## src/rtl/ex_excp_ctrl.sv

```systemverilog
`default_nettype none
// ============================================================================
//  Module   : ex_excp_ctrl
//  Purpose  : Commit-stage exception/interrupt sequencer. Accepts one
//             committing instruction per handshake and picks the winner among
//             synchronous exceptions, the external IRQ and ERET. It then waits
//             for the LSU to drain and issues a one-cycle special-register
//             save/restore together with a pipeline flush and redirect target.
//  Ports    : clk, rst                  - clock, synchronous active-high reset
//             cmt_*_i / cmt_ready_o     - commit handshake and instruction info
//             irq_async_i               - level IRQ request, sampled at fire
//             msr_*_i                   - current PSR.IRE, EVECT and EPC
//             lsu_idle_i                - LSU / store buffer empty
//             msr_*_o                   - PSR/EPSR/EPC/ELSA update strobes, data
//             flush_o, flush_tgt_o      - flush pulse and redirect PC
//             excp_busy_o               - sequence in progress
//  Revision : 1.0 - initial release
// ============================================================================
module ex_excp_ctrl #(
   parameter int          CONFIG_DW     = 64,
   parameter logic [11:0] VECT_EITM     = 12'h000,
   parameter logic [11:0] VECT_EIPF     = 12'h100,
   parameter logic [11:0] VECT_EINSN    = 12'h200,
   parameter logic [11:0] VECT_ESYSCALL = 12'h300,
   parameter logic [11:0] VECT_EALIGN   = 12'h400,
   parameter logic [11:0] VECT_EDTM     = 12'h500,
   parameter logic [11:0] VECT_EDPF     = 12'h600,
   parameter logic [11:0] VECT_EIRQ     = 12'h700
) (
   input  logic                 clk,
   input  logic                 rst,
   input  logic                 cmt_valid_i,
   output logic                 cmt_ready_o,
   input  logic [CONFIG_DW-1:0] cmt_pc_i,
   input  logic [6:0]           cmt_exc_i,
   input  logic [CONFIG_DW-1:0] cmt_lsa_i,
   input  logic                 cmt_eret_i,
   input  logic                 irq_async_i,
   input  logic                 msr_psr_ire_i,
   input  logic [CONFIG_DW-1:0] msr_evect_i,
   input  logic [CONFIG_DW-1:0] msr_epc_i,
   input  logic                 lsu_idle_i,
   output logic                 msr_psr_save_o,
   output logic                 msr_psr_restore_o,
   output logic                 msr_epc_we_o,
   output logic [CONFIG_DW-1:0] msr_epc_nxt_o,
   output logic                 msr_elsa_we_o,
   output logic [CONFIG_DW-1:0] msr_elsa_nxt_o,
   output logic                 flush_o,
   output logic [CONFIG_DW-1:0] flush_tgt_o,
   output logic                 excp_busy_o
);

   typedef enum logic [1:0] {
      IDLE    = 2'd0,
      DRAIN   = 2'd1,
      ENTER   = 2'd2,
      RESTORE = 2'd3
   } state_t;

   state_t               state_q, state_d;
   logic                 ret_q;
   logic                 elsa_we_q;
   logic [CONFIG_DW-1:0] vec_q;
   logic [CONFIG_DW-1:0] epc_q;
   logic [CONFIG_DW-1:0] elsa_q;

   logic                 w_fire;
   logic                 w_sync;
   logic                 w_irq;
   logic                 w_ret;
   logic                 w_start;
   logic [11:0]          w_off;
   logic [CONFIG_DW-1:0] w_epc;
   logic [CONFIG_DW-1:0] w_elsa;
   logic                 w_elsa_we;

   assign w_fire  = cmt_valid_i & (state_q == IDLE);
   assign w_sync  = |cmt_exc_i;
   assign w_irq   = irq_async_i & msr_psr_ire_i & ~w_sync & ~cmt_eret_i;
   // ERET only restores when no exception bit is set; IRQ is already
   // excluded by ERET so the two never coincide.
   assign w_ret   = cmt_eret_i & ~w_sync;
   assign w_start = w_fire & (w_sync | w_irq | w_ret);

   // Lowest set exception bit wins; the IRQ vector is the fallback.
   always_comb begin
      w_off     = VECT_EIRQ;
      w_epc     = cmt_pc_i;
      w_elsa    = '0;
      w_elsa_we = 1'b0;
      if (cmt_exc_i[0]) begin
         w_off     = VECT_EITM;
         w_elsa    = cmt_pc_i;
         w_elsa_we = 1'b1;
      end else if (cmt_exc_i[1]) begin
         w_off     = VECT_EIPF;
         w_elsa    = cmt_pc_i;
         w_elsa_we = 1'b1;
      end else if (cmt_exc_i[2]) begin
         w_off     = VECT_EINSN;
      end else if (cmt_exc_i[3]) begin
         w_off     = VECT_ESYSCALL;
         w_epc     = cmt_pc_i + CONFIG_DW'(4);  // resume after the syscall
      end else if (cmt_exc_i[4]) begin
         w_off     = VECT_EALIGN;
         w_elsa    = cmt_lsa_i;
         w_elsa_we = 1'b1;
      end else if (cmt_exc_i[5]) begin
         w_off     = VECT_EDTM;
         w_elsa    = cmt_lsa_i;
         w_elsa_we = 1'b1;
      end else if (cmt_exc_i[6]) begin
         w_off     = VECT_EDPF;
         w_elsa    = cmt_lsa_i;
         w_elsa_we = 1'b1;
      end
   end

   always_ff @(posedge clk) begin
      if (rst) begin
         state_q   <= IDLE;
         ret_q     <= 1'b0;
         elsa_we_q <= 1'b0;
         vec_q     <= '0;
         epc_q     <= '0;
         elsa_q    <= '0;
      end else begin
         state_q <= state_d;
         if (w_start) begin
            ret_q     <= w_ret;
            elsa_we_q <= w_elsa_we & ~w_ret;
            vec_q     <= msr_evect_i + {{(CONFIG_DW-12){1'b0}}, w_off};
            epc_q     <= w_epc;
            elsa_q    <= w_elsa_we ? w_elsa : '0;
         end
      end
   end

   // Outputs decode registered state only; no cmt_* input reaches a strobe.
   always_comb begin
      state_d           = state_q;
      cmt_ready_o       = 1'b0;
      excp_busy_o       = 1'b1;
      msr_psr_save_o    = 1'b0;
      msr_psr_restore_o = 1'b0;
      msr_epc_we_o      = 1'b0;
      msr_epc_nxt_o     = '0;
      msr_elsa_we_o     = 1'b0;
      msr_elsa_nxt_o    = '0;
      flush_o           = 1'b0;
      flush_tgt_o       = '0;
      case (state_q)
         IDLE: begin
            cmt_ready_o = 1'b1;
            excp_busy_o = 1'b0;
            if (w_start) state_d = DRAIN;
         end
         DRAIN: begin
            if (lsu_idle_i) state_d = ret_q ? RESTORE : ENTER;
         end
         ENTER: begin
            msr_psr_save_o = 1'b1;
            msr_epc_we_o   = 1'b1;
            msr_epc_nxt_o  = epc_q;
            msr_elsa_we_o  = elsa_we_q;
            msr_elsa_nxt_o = elsa_q;
            flush_o        = 1'b1;
            flush_tgt_o    = vec_q;
            state_d        = IDLE;
         end
         RESTORE: begin
            msr_psr_restore_o = 1'b1;
            flush_o           = 1'b1;
            flush_tgt_o       = msr_epc_i;
            state_d           = IDLE;
         end
         default: state_d = IDLE;
      endcase
   end

endmodule
`default_nettype wire

```

## config.mk

```make
export PLATFORM = ihp-sg13g2
export DESIGN_NAME = ex_excp_ctrl
export DESIGN_NICKNAME = d
export VERILOG_FILES = /design/src/rtl/ex_excp_ctrl.sv
export SDC_FILE = /design/constraint.sdc
export NUM_CORES = 1
export LEC_CHECK = 0
export ABC_AREA = 1
export BUFFER_PORTS_ARGS = -buffer_cell sg13g2_buf_2
export CAP_MARGIN = 20
export CORE_ASPECT_RATIO = 1.2
export CORE_MARGIN = 17
export CORE_UTILIZATION = 35
export DETAILED_ROUTE_END_ITERATION = 8
export SYNTH_ARGS = -nofsm -noshare
export SYNTH_HDL_FRONTEND = slang
export SYNTH_SLANG_ARGS = --single-unit
```

## constraint.sdc

```tcl
create_clock -name clk -period 2.6 [get_ports clk]
set_input_delay 0.26 -clock clk [delete_from_list [all_inputs] [get_ports clk]]
set_output_delay 0.26 -clock clk [all_outputs]
set_load 0.05 [all_outputs]
```

==> out/qor_table.md, run 1 <==
| Step | Parameter | Reported |
|---|---|---|
| die | Die outline width | 263 um |
| clock network | Level count of the clock H-tree | 5 |
| grt | GRT Metal2 Usage | 0.244 |
| route | 1st-iter DRT viols | 678 |
| yosys | Post-synthesis cell type count | 29 |
| yosys | Count of mapped cells out of synthesis | 1628 |
| yosys | Fraction of synthesized cell area taken by the top area cell type | 0.434 |
| sta | Setup ws final | 0.270 ns |
| grt | Total congestion overflow | 0 |
| grt | Most utilized layer in the global route result | Metal2 |
| yosys | Yosys top cell by area | sg13g2_dfrbpq_1 |
| route | Avg Vias per Cell | 5.49 |
| die | I/O pin total | 469 |
| grt | First-pass GRT wire length | 98300 um |
| placement | Placement-stage worst setup slack | -0.167 ns |
| sta | Tmin final | 2.33 ns |
| sta | Total negative slack | 0 ns |
| grt | Via count of the first global-routing pass | 13700 |
| grt | Metal4 layer usage reported by global route | 0.00244 |
| clock network | Clock edge transition at the registers on the reported setup and hold paths | 0.03 ns |
| critical path | Crit path arrival time | 2.58 ns |
| yosys | Register bit total from synthesis | 196 |
| grt | Pin count of the biggest net entering global routing | 17 |
| route | Total vias in the final route | 13400 |
| placement | HPWL after DPL | 57100 um |
| sta | Highest clock rate | 0.429 GHz |
| sta | Max Transition Viols Final | 0 |
| placement | Total placed instance area | 28600 um^2 |
| route | Post-DRT Antenna Nets | 0 |
| cells and area | Area added between synthesis and finish | 36.3% |
| cells and area | Antenna diode instance count | 0 |
| cells and area | Commonest non-fill, non-tap cells in the layout | sg13g2_buf_2, sg13g2_o21ai_1, sg13g2_a21oi_1 |
| yosys | Largest cells by area after synthesis | sg13g2_dfrbpq_1, sg13g2_o21ai_1, sg13g2_a21oi_1 |
| critical path | FF-to-FF setup slack | 1.04 ns |
| clock network | Total number of clock tree sinks | 196 |
| die | TAP cells | 0 |
| sta | Final number of hold-violating endpoints | 0 |
| die | CORE AREA | 62300 um^2 |
| die | Row cnt | 72 |
| route | Routed length per placed instance | 27.5 um |
| cells and area | Final non-filler cell area | 30100 um^2 |
| critical path | Worst Setup Path Type | in2reg |
| clock network | Source-to-sink clock delay at the later pin of the worst-skew pair | 0.38 ns |
| critical path | Startpoint types | input port |
| route | First-pass detailed-route iteration total | 5 |
| route | Residual DRC count | 0 |
| placement | Routability Congestion | 0.603 |
| die | Area enclosed by the die boundary | 81500 um^2 |
| clock network | Cts hold-fix bufs | 0 |
| yosys | Synthesized area per cell | 13.6 um^2 |
| cells and area | Nets@finish | 2717 |
| power | Lkg Pwr | 2160 nW |
| yosys | Synthesis Warnings | 1 |
| sta | Number of max-fanout violations in the final report | 1 |
| grt | GRT Total Usage | 0.105 |
| clock network | Clock buffer depth | 3 |
| sta | RSZ-0062 raised after global routing | no |
| power | Total power consumption of the routed design | 8.23 mW |
| placement | Port bufs | 468 |
| grt | Metal3 capacity usage during global routing | 0.180 |
| grt | Number of antenna violations at the first check in global routing | 0 |
| cells and area | Final instance count without filler cells | 2449 |
| sta | Post-Route Skew | 0.00587 ns |
| sta | Final worst path period share | 0.896 |
| route | Total length of routed wires | 67400 um |
| critical path | Critical Path End Type | flop |
| run | Max-Cap Viols | 0 |
| clock network | Root buffer selected by CTS | sg13g2_buf_8 |
| power | Worst-case vdd ir drop | 0.00586 V |
| clock network | CTS tree | done |
| status | Failing checks | fanout limit |
| yosys | Post-synthesis instance area | 22100 um^2 |
| power | Power per unit of standard cell area | 273 nW/um^2 |
| critical path | Worst endpoint required time | 2.85 ns |
| yosys | Proportion of synthesized chip area in sequential cells | 0.434 |
| cells and area | Most common cell after layout, fill and taps aside | sg13g2_buf_2 |
| critical path | Maximum fanout along the worst path | 3 |
| status | Run status | complete, but fails checks |
| die | Starting density of the core | 0.355 |
| sta | Slew at the pin closest to its max-slew limit | 0.367 ns |
| sta | # setup viols final | 0 |
| cells and area | Share of final-layout standard cells stronger than drive strength 1 | 0.224 |
| placement | Inst Count DP | 2390 |
| sta | Worst slew margin relative to its limit | 0.854 |
| sta | Worst hold slack | 0.0747 ns |
| clock network | TritonCTS buffer count | 49 |
| cells and area | Final standard cell utilization of the core | 0.484 |
| die | Vertical die dimension | 309 um |
| min path | Class of the tightest hold or removal check | in2reg |
[state kept, by name (all words and copies together), names as in the netlist]
signal / count
elsa_q: 64
epc_q: 64
vec_q: 64
state_q: 2
elsa_we_q: 1
ret_q: 1
[layer usage]
metal	vias to the layer above	wire [um]	part of all wire
Metal1	7024	-	-
Metal2	6093	32900	0.49
Metal3	320	32500	0.48
Metal4	0	2070	0.031
Metal5	-	0	0
[cells in the mapped netlist]
cell               n
sg13g2_nor2_2      2
sg13g2_nor2b_2     3
sg13g2_or2_1       2
sg13g2_nand2b_2    1
sg13g2_inv_2       3
sg13g2_a21o_1      2
sg13g2_inv_1     185
sg13g2_buf_1     106
sg13g2_nand2b_1   10
sg13g2_nand4_1    25
sg13g2_o21ai_1   259
sg13g2_nor4_1     19
sg13g2_nor3_2      5
sg13g2_nand3_1    26
sg13g2_buf_4       2
sg13g2_tiehi       1
sg13g2_xnor2_1    79
sg13g2_buf_2       2
sg13g2_xor2_1     20
sg13g2_dfrbpq_1  196
sg13g2_and2_1      6
sg13g2_nand2_1   174
sg13g2_a22oi_1    60
sg13g2_nor3_1     38
sg13g2_nand2_2     2
sg13g2_nor2_1     58
sg13g2_a21oi_1   204
sg13g2_nand3b_1    2
sg13g2_nor2b_1   136
[power breakdown]
group / internal, mW / switching [mW] / total [mW]
clock: 1.83 / 0.988 / 2.82
sequential: 4.39 / 0.0935 / 4.48
combinational: 0.387 / 0.537 / 0.924
total: 6.61 / 1.62 / 8.23
[what timing repair did]
item | in CTS | in global routing
setup buffers | 0 | 6
endpoints found under the setup margin | 0 | 12
resized for setup | 0 | 3
[worst paths after layout]
path                 from          to  cells after the start
max          cmt_exc_i[3]   vec_q[53]                     21
max reg2reg    state_q[1]    vec_q[3]                     10
min            lsu_idle_i  state_q[1]                      3
min reg2reg      epc_q[1]    epc_q[1]                      2
[layout make-up]
type | instances | area (um^2)
tie cells | 196 | 1420
clock inverters | 4 | 21.8
multi-input cells | 1133 | 10700
repair buffers | 683 | 5890
flip-flops and latches | 196 | 9600
inverters | 188 | 1030
fillers | 3819 | 32200
clock buffers | 49 | 1500
[critical path, stage by stage]
cell and delay (ns):
sg13g2_buf_2 0.10, sg13g2_nor2_2 0.08, sg13g2_nand2_2 0.06, sg13g2_nand3_1 0.05, sg13g2_nor2b_2 0.12, sg13g2_nand3_1 0.11, sg13g2_nand3_1 0.07, sg13g2_nand4_1 0.15
sg13g2_nor3_2 0.12, sg13g2_nand4_1 0.18, sg13g2_nor3_2 0.15, sg13g2_nand4_1 0.12, sg13g2_buf_2 0.11, sg13g2_nor3_2 0.11, sg13g2_nand4_1 0.20, sg13g2_buf_1 0.12
sg13g2_nor2_1 0.12, sg13g2_nand2_1 0.11, sg13g2_o21ai_1 0.12, sg13g2_nand2_1 0.07, sg13g2_a21oi_1 0.07
[cell families after synthesis]
kind of cell	after synthesis	synth area share
flip-flops	196	0.434
buffers and inverters	298	0.0835
AO/OA/AOI/OAI	525	0.221
XOR/XNOR	99	0.0650
other	1	0.000328
AND/OR/NAND/NOR	509	0.196
Note: power is estimated with default switching activity, not from simulation.
==> inputs of run 2 (changes only) <==
--- a/config.mk
+++ b/config.mk
@@ -12,6 +12,7 @@
 export CORE_MARGIN = 17
 export CORE_UTILIZATION = 35
 export DETAILED_ROUTE_END_ITERATION = 8
+export PLACE_DENSITY = 0.62
 export SYNTH_ARGS = -nofsm -noshare
 export SYNTH_HDL_FRONTEND = slang
 export SYNTH_SLANG_ARGS = --single-unit
==> run 2 against run 1 <==
Compared with the run above:
- the flow still finishes with violations (fanout limit)
- sequential cell count is the same
- via count down 0.48%
- critical path depth increased by 1
- die area did not move
- sequential power hardly changed
- critical path type unchanged
- largest cell class unchanged
- largest power group unchanged
==> out/qor_table.md, run 2 (synthesis results as in run 1) <==
| Step | Parameter | Reported |
|---|---|---|
| status | Run status | complete, but fails checks |
| status | Failing checks | fanout limit |
| grt | First-pass GRT wire length | 97900 um |
| sta | Worst slew margin relative to its limit | 0.790 |
| placement | Routability Congestion | 0.608 |
| grt | Number of antenna violations at the first check in global routing | 0 |
| die | CORE AREA | 62300 um^2 |
| clock network | Clock buffer depth | 3 |
| min path | Hold Startpoint | lsu_idle_i |
| die | Vertical die dimension | 309 um |
| placement | Inst Count DP | 2382 |
| route | Total length of routed wires | 67600 um |
| clock network | Root buffer selected by CTS | sg13g2_buf_8 |
| critical path | Startpoint of the worst register-to-register path | state_q[0] |
| cells and area | Most common cell after layout, fill and taps aside | sg13g2_buf_2 |
| die | Die outline width | 263 um |
| sta | Tmin final | 2.47 ns |
| route | Total vias in the final route | 13400 |
| die | Area enclosed by the die boundary | 81500 um^2 |
| critical path | Reg-to-reg critical path endpoint | elsa_q[50] |
| clock network | Clock edge transition at the registers on the reported setup and hold paths | 0.03 ns |
| route | Residual DRC count | 0 |
| cells and area | Final instance count without filler cells | 2443 |
| die | I/O pin total | 469 |
| cells and area | Share of final-layout standard cells stronger than drive strength 1 | 0.228 |
| grt | Total congestion overflow | 0 |
| clock network | CTS tree | done |
| route | First-pass detailed-route iteration total | 5 |
| cells and area | Antenna diode instance count | 0 |
| sta | Highest clock rate | 0.404 GHz |
| power | Lkg Pwr | 2150 nW |
| cells and area | Final non-filler cell area | 30100 um^2 |
| sta | Worst hold slack | 0.0599 ns |
| grt | Via count of the first global-routing pass | 13800 |
| route | 1st-iter DRT viols | 694 |
| power | Power per unit of standard cell area | 273 nW/um^2 |
| cells and area | Area added between synthesis and finish | 36.0% |
| cells and area | Nets@finish | 2711 |
| min path | Class of the tightest hold or removal check | in2reg |
| placement | Port bufs | 468 |
| cells and area | Area of the multi-input gates | 10700 um^2 |
| placement | HPWL after DPL | 57300 um |
| clock network | Level count of the clock H-tree | 5 |
| sta | Number of max-fanout violations in the final report | 1 |
| clock network | Total number of clock tree sinks | 196 |
| placement | Total placed instance area | 28500 um^2 |
| sta | Max Transition Viols Final | 0 |
| grt | GRT Total Usage | 0.105 |
| critical path | Worst endpoint required time | 2.86 ns |
| route | Routed length per placed instance | 27.7 um |
| sta | Final worst path period share | 0.951 |
| sta | Slew at the pin closest to its max-slew limit | 0.527 ns |
| die | TAP cells | 0 |
| clock network | TritonCTS buffer count | 49 |
| cells and area | Biggest regs | elsa_q x64, epc_q x64, vec_q x64 |
| route | Avg Vias per Cell | 5.47 |
| die | Starting density of the core | 0.355 |
| sta | # setup viols final | 0 |
| critical path | FF-to-FF setup slack | 0.55 ns |
| sta | Final number of hold-violating endpoints | 0 |
| route | Post-DRT Antenna Nets | 0 |
| critical path | Slowest cell delay on critical path | 0.20 ns |
| critical path | Worst r2r path cells | 10 |
| sta | Post-Route Skew | 0.00911 ns |
| sta | Total negative slack | 0 ns |
| die | Row cnt | 72 |
| min path | Worst hold path stage count | 3 |
| cells and area | Number of fill cells in the layout | 3901 |
| critical path | Crit path arrival time | 2.74 ns |
| power | Worst-case vdd ir drop | 0.0134 V |
| grt | Pin count of the biggest net entering global routing | 17 |
| cells and area | Area of all sequential standard cells | 9600 um^2 |
| critical path | Startpoint types | input port |
| clock network | Source-to-sink clock delay at the later pin of the worst-skew pair | 0.38 ns |
| critical path | Maximum fanout along the worst path | 3 |
| critical path | Critical path's slowest cell | sg13g2_nand4_1 |
| run | Max-Cap Viols | 0 |
| critical path | Worst Setup Path Type | in2reg |
| min path | Worst-case hold path end point | state_q[1] |
| cells and area | Commonest non-fill, non-tap cells in the layout | sg13g2_buf_2, sg13g2_o21ai_1, sg13g2_a21oi_1 |
| critical path | Critical Path End Type | flop |
| critical path | Ordered list of cells on the worst path | buf_4 > nor2_2 > nand2_2 > nand3_1 > nor2b_2 > nand3_1 > nand3_1 > nand4_1 > nor3_2 > nand4_1 > nor3_2 > nand4_1 > buf_2 > nor3_2 > nand4_1 > buf_2 > nor3_2 > nand2_2 > nor2b_2 > nand3_1 > nor2b_1 > nor2b_2 |
run 2: changes by cell type in the layout (fill, tap and decap cells not counted), sizes merged:
cell / previous run / this run
buf: 732 / 726
run 2: worst max-delay path: cells and delay by family:
kind          cells  cell delay, ns
buf+inv           3            0.33
simple gates     19            2.14
run 2: how the worst max path moves through the flow:
stage / startpoint / endpoint / slack, ns / cells past startpoint
final: cmt_exc_i[3] / vec_q[63] / 0.13 / 22
after global routing: cmt_exc_i[2] / vec_q[63] / -0.1 / 22
after CTS: state_q[1] / msr_epc_nxt_o[12] / 0.04 / 9
after detailed placement: cmt_exc_i[2] / vec_q[62] / -0.20 / 21
after global placement: cmt_exc_i[2] / vec_q[53] / -0.10 / 21
after floorplan: cmt_exc_i[1] / vec_q[63] / 0.007 / 21
run 2: report_power, final:
part | internal (mW) | switching (mW)
clock | 1.83 | 0.978
sequential | 4.39 | 0.0948
combinational | 0.382 | 0.540
run 2: metrics by stage:
step / util / power (mW) / setup WS [ns]
after floorplan: - / 5.01 / 0.00683
after global placement: 0.457 / 5.41 / -0.101
after detailed placement: 0.457 / 5.43 / -0.201
after CTS: 0.481 / 8.26 / 0.0370
after global routing: 0.483 / 8.51 / -0.0984
final: 0.483 / 8.22 / 0.126
run 2: area by class of cell:
class                           count  share of cell area
Multi-Input combinational cell   1133               0.355
Sequential cell                   196               0.319
Timing Repair Buffer              677               0.194
Clock buffer                       49              0.0500
Tie cell                          196              0.0473
Inverter                          188              0.0342
Clock inverter                      4            0.000724
run 2: layer usage:
metal,track usage,wire length [um]
Metal5,0,0
Metal4,0.00149,2430
Metal3,0.179,32200
Metal2,0.247,32900
run 2: timing repair:
action                                 in CTS  in global routing
hold buffers                                0                  0
endpoints found under the hold margin       0                  0
setup buffers                               0                  8
setup endpoints to repair                   0                 62
gates resized for setup                     0                  7
==> inputs of run 3 (changes only) <==
--- a/config.mk
+++ b/config.mk
@@ -9,10 +9,11 @@
 export BUFFER_PORTS_ARGS = -buffer_cell sg13g2_buf_2
 export CAP_MARGIN = 20
 export CORE_ASPECT_RATIO = 1.2
-export CORE_MARGIN = 17
+export CORE_MARGIN = 24
 export CORE_UTILIZATION = 35
 export DETAILED_ROUTE_END_ITERATION = 8
-export PLACE_DENSITY = 0.62
+export PLACE_DENSITY = 0.6
+export SKIP_LAST_GASP = 1
 export SYNTH_ARGS = -nofsm -noshare
 export SYNTH_HDL_FRONTEND = slang
 export SYNTH_SLANG_ARGS = --single-unit
==> constraint.sdc (replaced) <==
create_clock -name clk -period 2.42 [get_ports clk]
set_input_delay 0.242 -clock clk [delete_from_list [all_inputs] [get_ports clk]]
set_output_delay 0.242 -clock clk [all_outputs]
set_load 0.05 [all_outputs]
==> run 3 against run 2 <==
Compared with the run above:
- the flow finishes with violations (fanout limit, setup timing)
- clock-buffer cell count unchanged
- global-route usage decreased by 0.47 points
- cell count grew 1.2%
- first-iteration DRC count shrank 18%
- hold slack lost 0.017 ns
- sequential power rose by 7.6%
- sequential share of layout area is 0.30 points lower
- register-to-register slack gained 0.20 ns
- worst setup slack lost 0.13 ns
- non-clock buffer count grew 29
- sequential cell count unchanged
- critical endpoint is now vec_q[49]
==> out/qor_table.md, run 3 (synthesis results as in run 1) <==
| Step | Parameter | Reported |
|---|---|---|
| status | Run status | complete, but fails checks |
| status | Failing checks | fanout limit, setup timing |
| power | Power per unit of standard cell area | 290 nW/um^2 |
| clock network | Clock edge transition at the registers on the reported setup and hold paths | 0.03 ns |
| route | 1st-iter DRT viols | 567 |
| route | DR WL Metal4 | 1880 um |
| power | Clock share of power | 0.341 |
| grt | Most utilized layer in the global route result | Metal2 |
| cells and area | Area of all sequential standard cells | 9600 um^2 |
| power | Switching power | 1.72 mW |
| sta | Post-Route Skew | 0.00400 ns |
| critical path | Crit path arrival time | 2.67 ns |
| die | Row cnt | 72 |
| power | Lkg Pwr | 2140 nW |
| grt | First-pass GRT wire length | 102000 um |
| die | Vertical die dimension | 323 um |
| clock network | CTS tree | done |
| cells and area | Final instance count without filler cells | 2472 |
| cells and area | Area of the multi-input gates | 10700 um^2 |
| sta | Slew at the pin closest to its max-slew limit | 0.397 ns |
| route | Wire length the detailed router placed on Metal2 | 34700 um |
| critical path | Worst r2r path cells | 11 |
| route | Post-DRT Antenna Nets | 0 |
| critical path | Startpoint types | input port |
| die | CORE AREA | 62400 um^2 |
| placement | Routability Congestion | 0.629 |
| critical path | Startpoint of the worst register-to-register path | state_q[0] |
| critical path | Reg-to-reg critical path endpoint | elsa_q[46] |
| sta | Worst hold slack | 0.0429 ns |
| critical path | Slowest cell delay on critical path | 0.17 ns |
| power | Internal portion of total power | 7.10 mW |
| placement | HPWL after DPL | 60700 um |
| min path | Worst hold path stage count | 3 |
| cells and area | Area added between synthesis and finish | 37.3% |
| sta | Worst slew margin relative to its limit | 0.842 |
| grt | Total congestion overflow | 0 |
| clock network | Clock buffer depth | 3 |
| placement | Inst Count DP | 2408 |
| critical path | Top Family by Delay on Critical Path | simple AND/OR/NAND/NOR gates |
| run | Max-Cap Viols | 0 |
| cells and area | Biggest regs | elsa_q x64, epc_q x64, vec_q x64 |
| cells and area | Antenna diode instance count | 0 |
| critical path | Maximum fanout along the worst path | 3 |
| sta | Tmin final | 2.43 ns |
| route | Total vias in the final route | 13300 |
| die | Starting density of the core | 0.354 |
| grt | Metal4 layer usage reported by global route | 0.00212 |
| power | Sequential cell fraction of total power | 0.546 |
| die | I/O pin total | 469 |
| placement | Placement-stage worst setup slack | -0.349 ns |
| route | Residual DRC count | 0 |
| route | First-pass detailed-route iteration total | 4 |
| die | TAP cells | 0 |
| sta | Total negative slack | -0.00861 ns |
| sta | Max Transition Viols Final | 0 |
| route | Wire length on Metal3 | 34400 um |
| sta | RSZ-0062 raised after global routing | yes |
| route | Total length of routed wires | 71000 um |
| sta | Number of max-fanout violations in the final report | 1 |
| placement | Port bufs | 468 |
| clock network | Source-to-sink clock delay at the later pin of the worst-skew pair | 0.38 ns |
| grt | Metal3 capacity usage during global routing | 0.175 |
| die | Area enclosed by the die boundary | 89700 um^2 |
| route | Avg Vias per Cell | 5.40 |
| cells and area | Most common cell after layout, fill and taps aside | sg13g2_buf_2 |
| grt | GRT Total Usage | 0.100 |
| clock network | Root buffer selected by CTS | sg13g2_buf_8 |
| cells and area | Nets@finish | 2740 |
| grt | Pin count of the biggest net entering global routing | 17 |
| critical path | Worst endpoint required time | 2.67 ns |
| power | Combinational Power Share | 0.113 |
| power | Worst-case vdd ir drop | 0.0103 V |
| sta | Highest clock rate | 0.412 GHz |
| critical path | FF-to-FF setup slack | 0.75 ns |
| sta | Setup ws final | -0.00583 ns |
| cells and area | Commonest non-fill, non-tap cells in the layout | sg13g2_buf_2, sg13g2_o21ai_1, sg13g2_buf_1 |
| critical path | Worst Setup Path Type | in2reg |
| critical path | Critical Path End Type | flop |
| min path | Worst-case hold path end point | state_q[1] |
| cells and area | Final non-filler cell area | 30400 um^2 |
| clock network | Level count of the clock H-tree | 5 |
| power | Switching share of power | 0.195 |
| cells and area | Share of final-layout standard cells stronger than drive strength 1 | 0.227 |
| critical path | Critical path's slowest cell | sg13g2_nand4_1 |
| min path | Class of the tightest hold or removal check | in2reg |
| min path | Hold Startpoint | lsu_idle_i |
| sta | # setup viols final | 2 |
| clock network | TritonCTS buffer count | 49 |
| critical path | Most used cell along the critical path | sg13g2_buf_1 |
| critical path | Worst path buffer plus inverter count | 10 |
| clock network | Total number of clock tree sinks | 196 |
| grt | GRT Metal2 Usage | 0.230 |
| grt | Via count of the first global-routing pass | 13800 |
| cells and area | Number of fill cells in the layout | 3907 |
| placement | Total placed instance area | 28700 um^2 |
| grt | Number of antenna violations at the first check in global routing | 0 |
| route | Routed length per placed instance | 28.7 um |
| die | Die outline width | 277 um |
| sta | Final number of hold-violating endpoints | 0 |
| sta | Final worst path period share | 1.00 |
-- run 3: cell types whose count changed in the layout (fill, tap and decap cells not counted), sizes merged --
cell / before / now
buf: 726 / 755
-- run 3: per-layer routing --
layer   part of all wire  up-vias
Metal1                 -     7061
Metal2              0.49     6021
Metal3              0.48      262
Metal4             0.026        2
Metal5          0.000028        -
-- run 3: final cells by class --
class / instances / area share
Timing Repair Buffer: 706 / 0.200
Tie cell: 196 / 0.0468
Clock buffer: 49 / 0.0495
Multi-Input combinational cell: 1133 / 0.353
Inverter: 188 / 0.0339
Sequential cell: 196 / 0.316
Clock inverter: 4 / 0.000717
-- run 3: metrics by stage --
stage / util / total power, mW
after global placement: 0.459 / 5.81
final: 0.486 / 8.82
after floorplan: - / 5.39
after detailed placement: 0.459 / 5.83
after global routing: 0.486 / 9.14
after CTS: 0.483 / 8.86
-- run 3: what timing repair did --
| action | in CTS | in global routing |
|---|---|---|
| pin swaps | 0 | 17 |
| setup buffers | 0 | 11 |
| endpoints found under the setup margin | 15 | 43 |
| resized for setup | 1 | 18 |
| hold buffers | 0 | 0 |
-- run 3: power by group through the flow --
stage	logic, mW	registers [mW]	clock network (mW)
after floorplan	0.580	4.81	0
after global placement	0.958	4.85	0
after detailed placement	0.973	4.86	0
after CTS	0.978	4.82	3.06
after global routing	1.10	4.84	3.20
final	0.993	4.82	3.01
-- run 3: worst max-delay path by stage --
stage	startpoint	to	slack, ns	cells after the start
2_1_floorplan	cmt_exc_i[2]	vec_q[63]	-0.15	21
4_1_cts	cmt_exc_i[3]	vec_q[57]	0.06	23
3_5_place_dp	cmt_exc_i[3]	vec_q[57]	-0.35	23
6_report	cmt_exc_i[4]	vec_q[49]	-0.006	27
3_3_place_gp	cmt_exc_i[3]	vec_q[63]	-0.32	23
5_1_grt	cmt_exc_i[3]	vec_q[49]	-0.24	25
-- run 3: worst reg2reg max path: cells and delay by family, from the launching register on --
family                 cells  stage delay, ns
flip-flops                 1            0.20
AND/OR/NAND/NOR            3            0.39
AO/OA/AOI/OAI              2            0.16
buffers and inverters      6            0.79
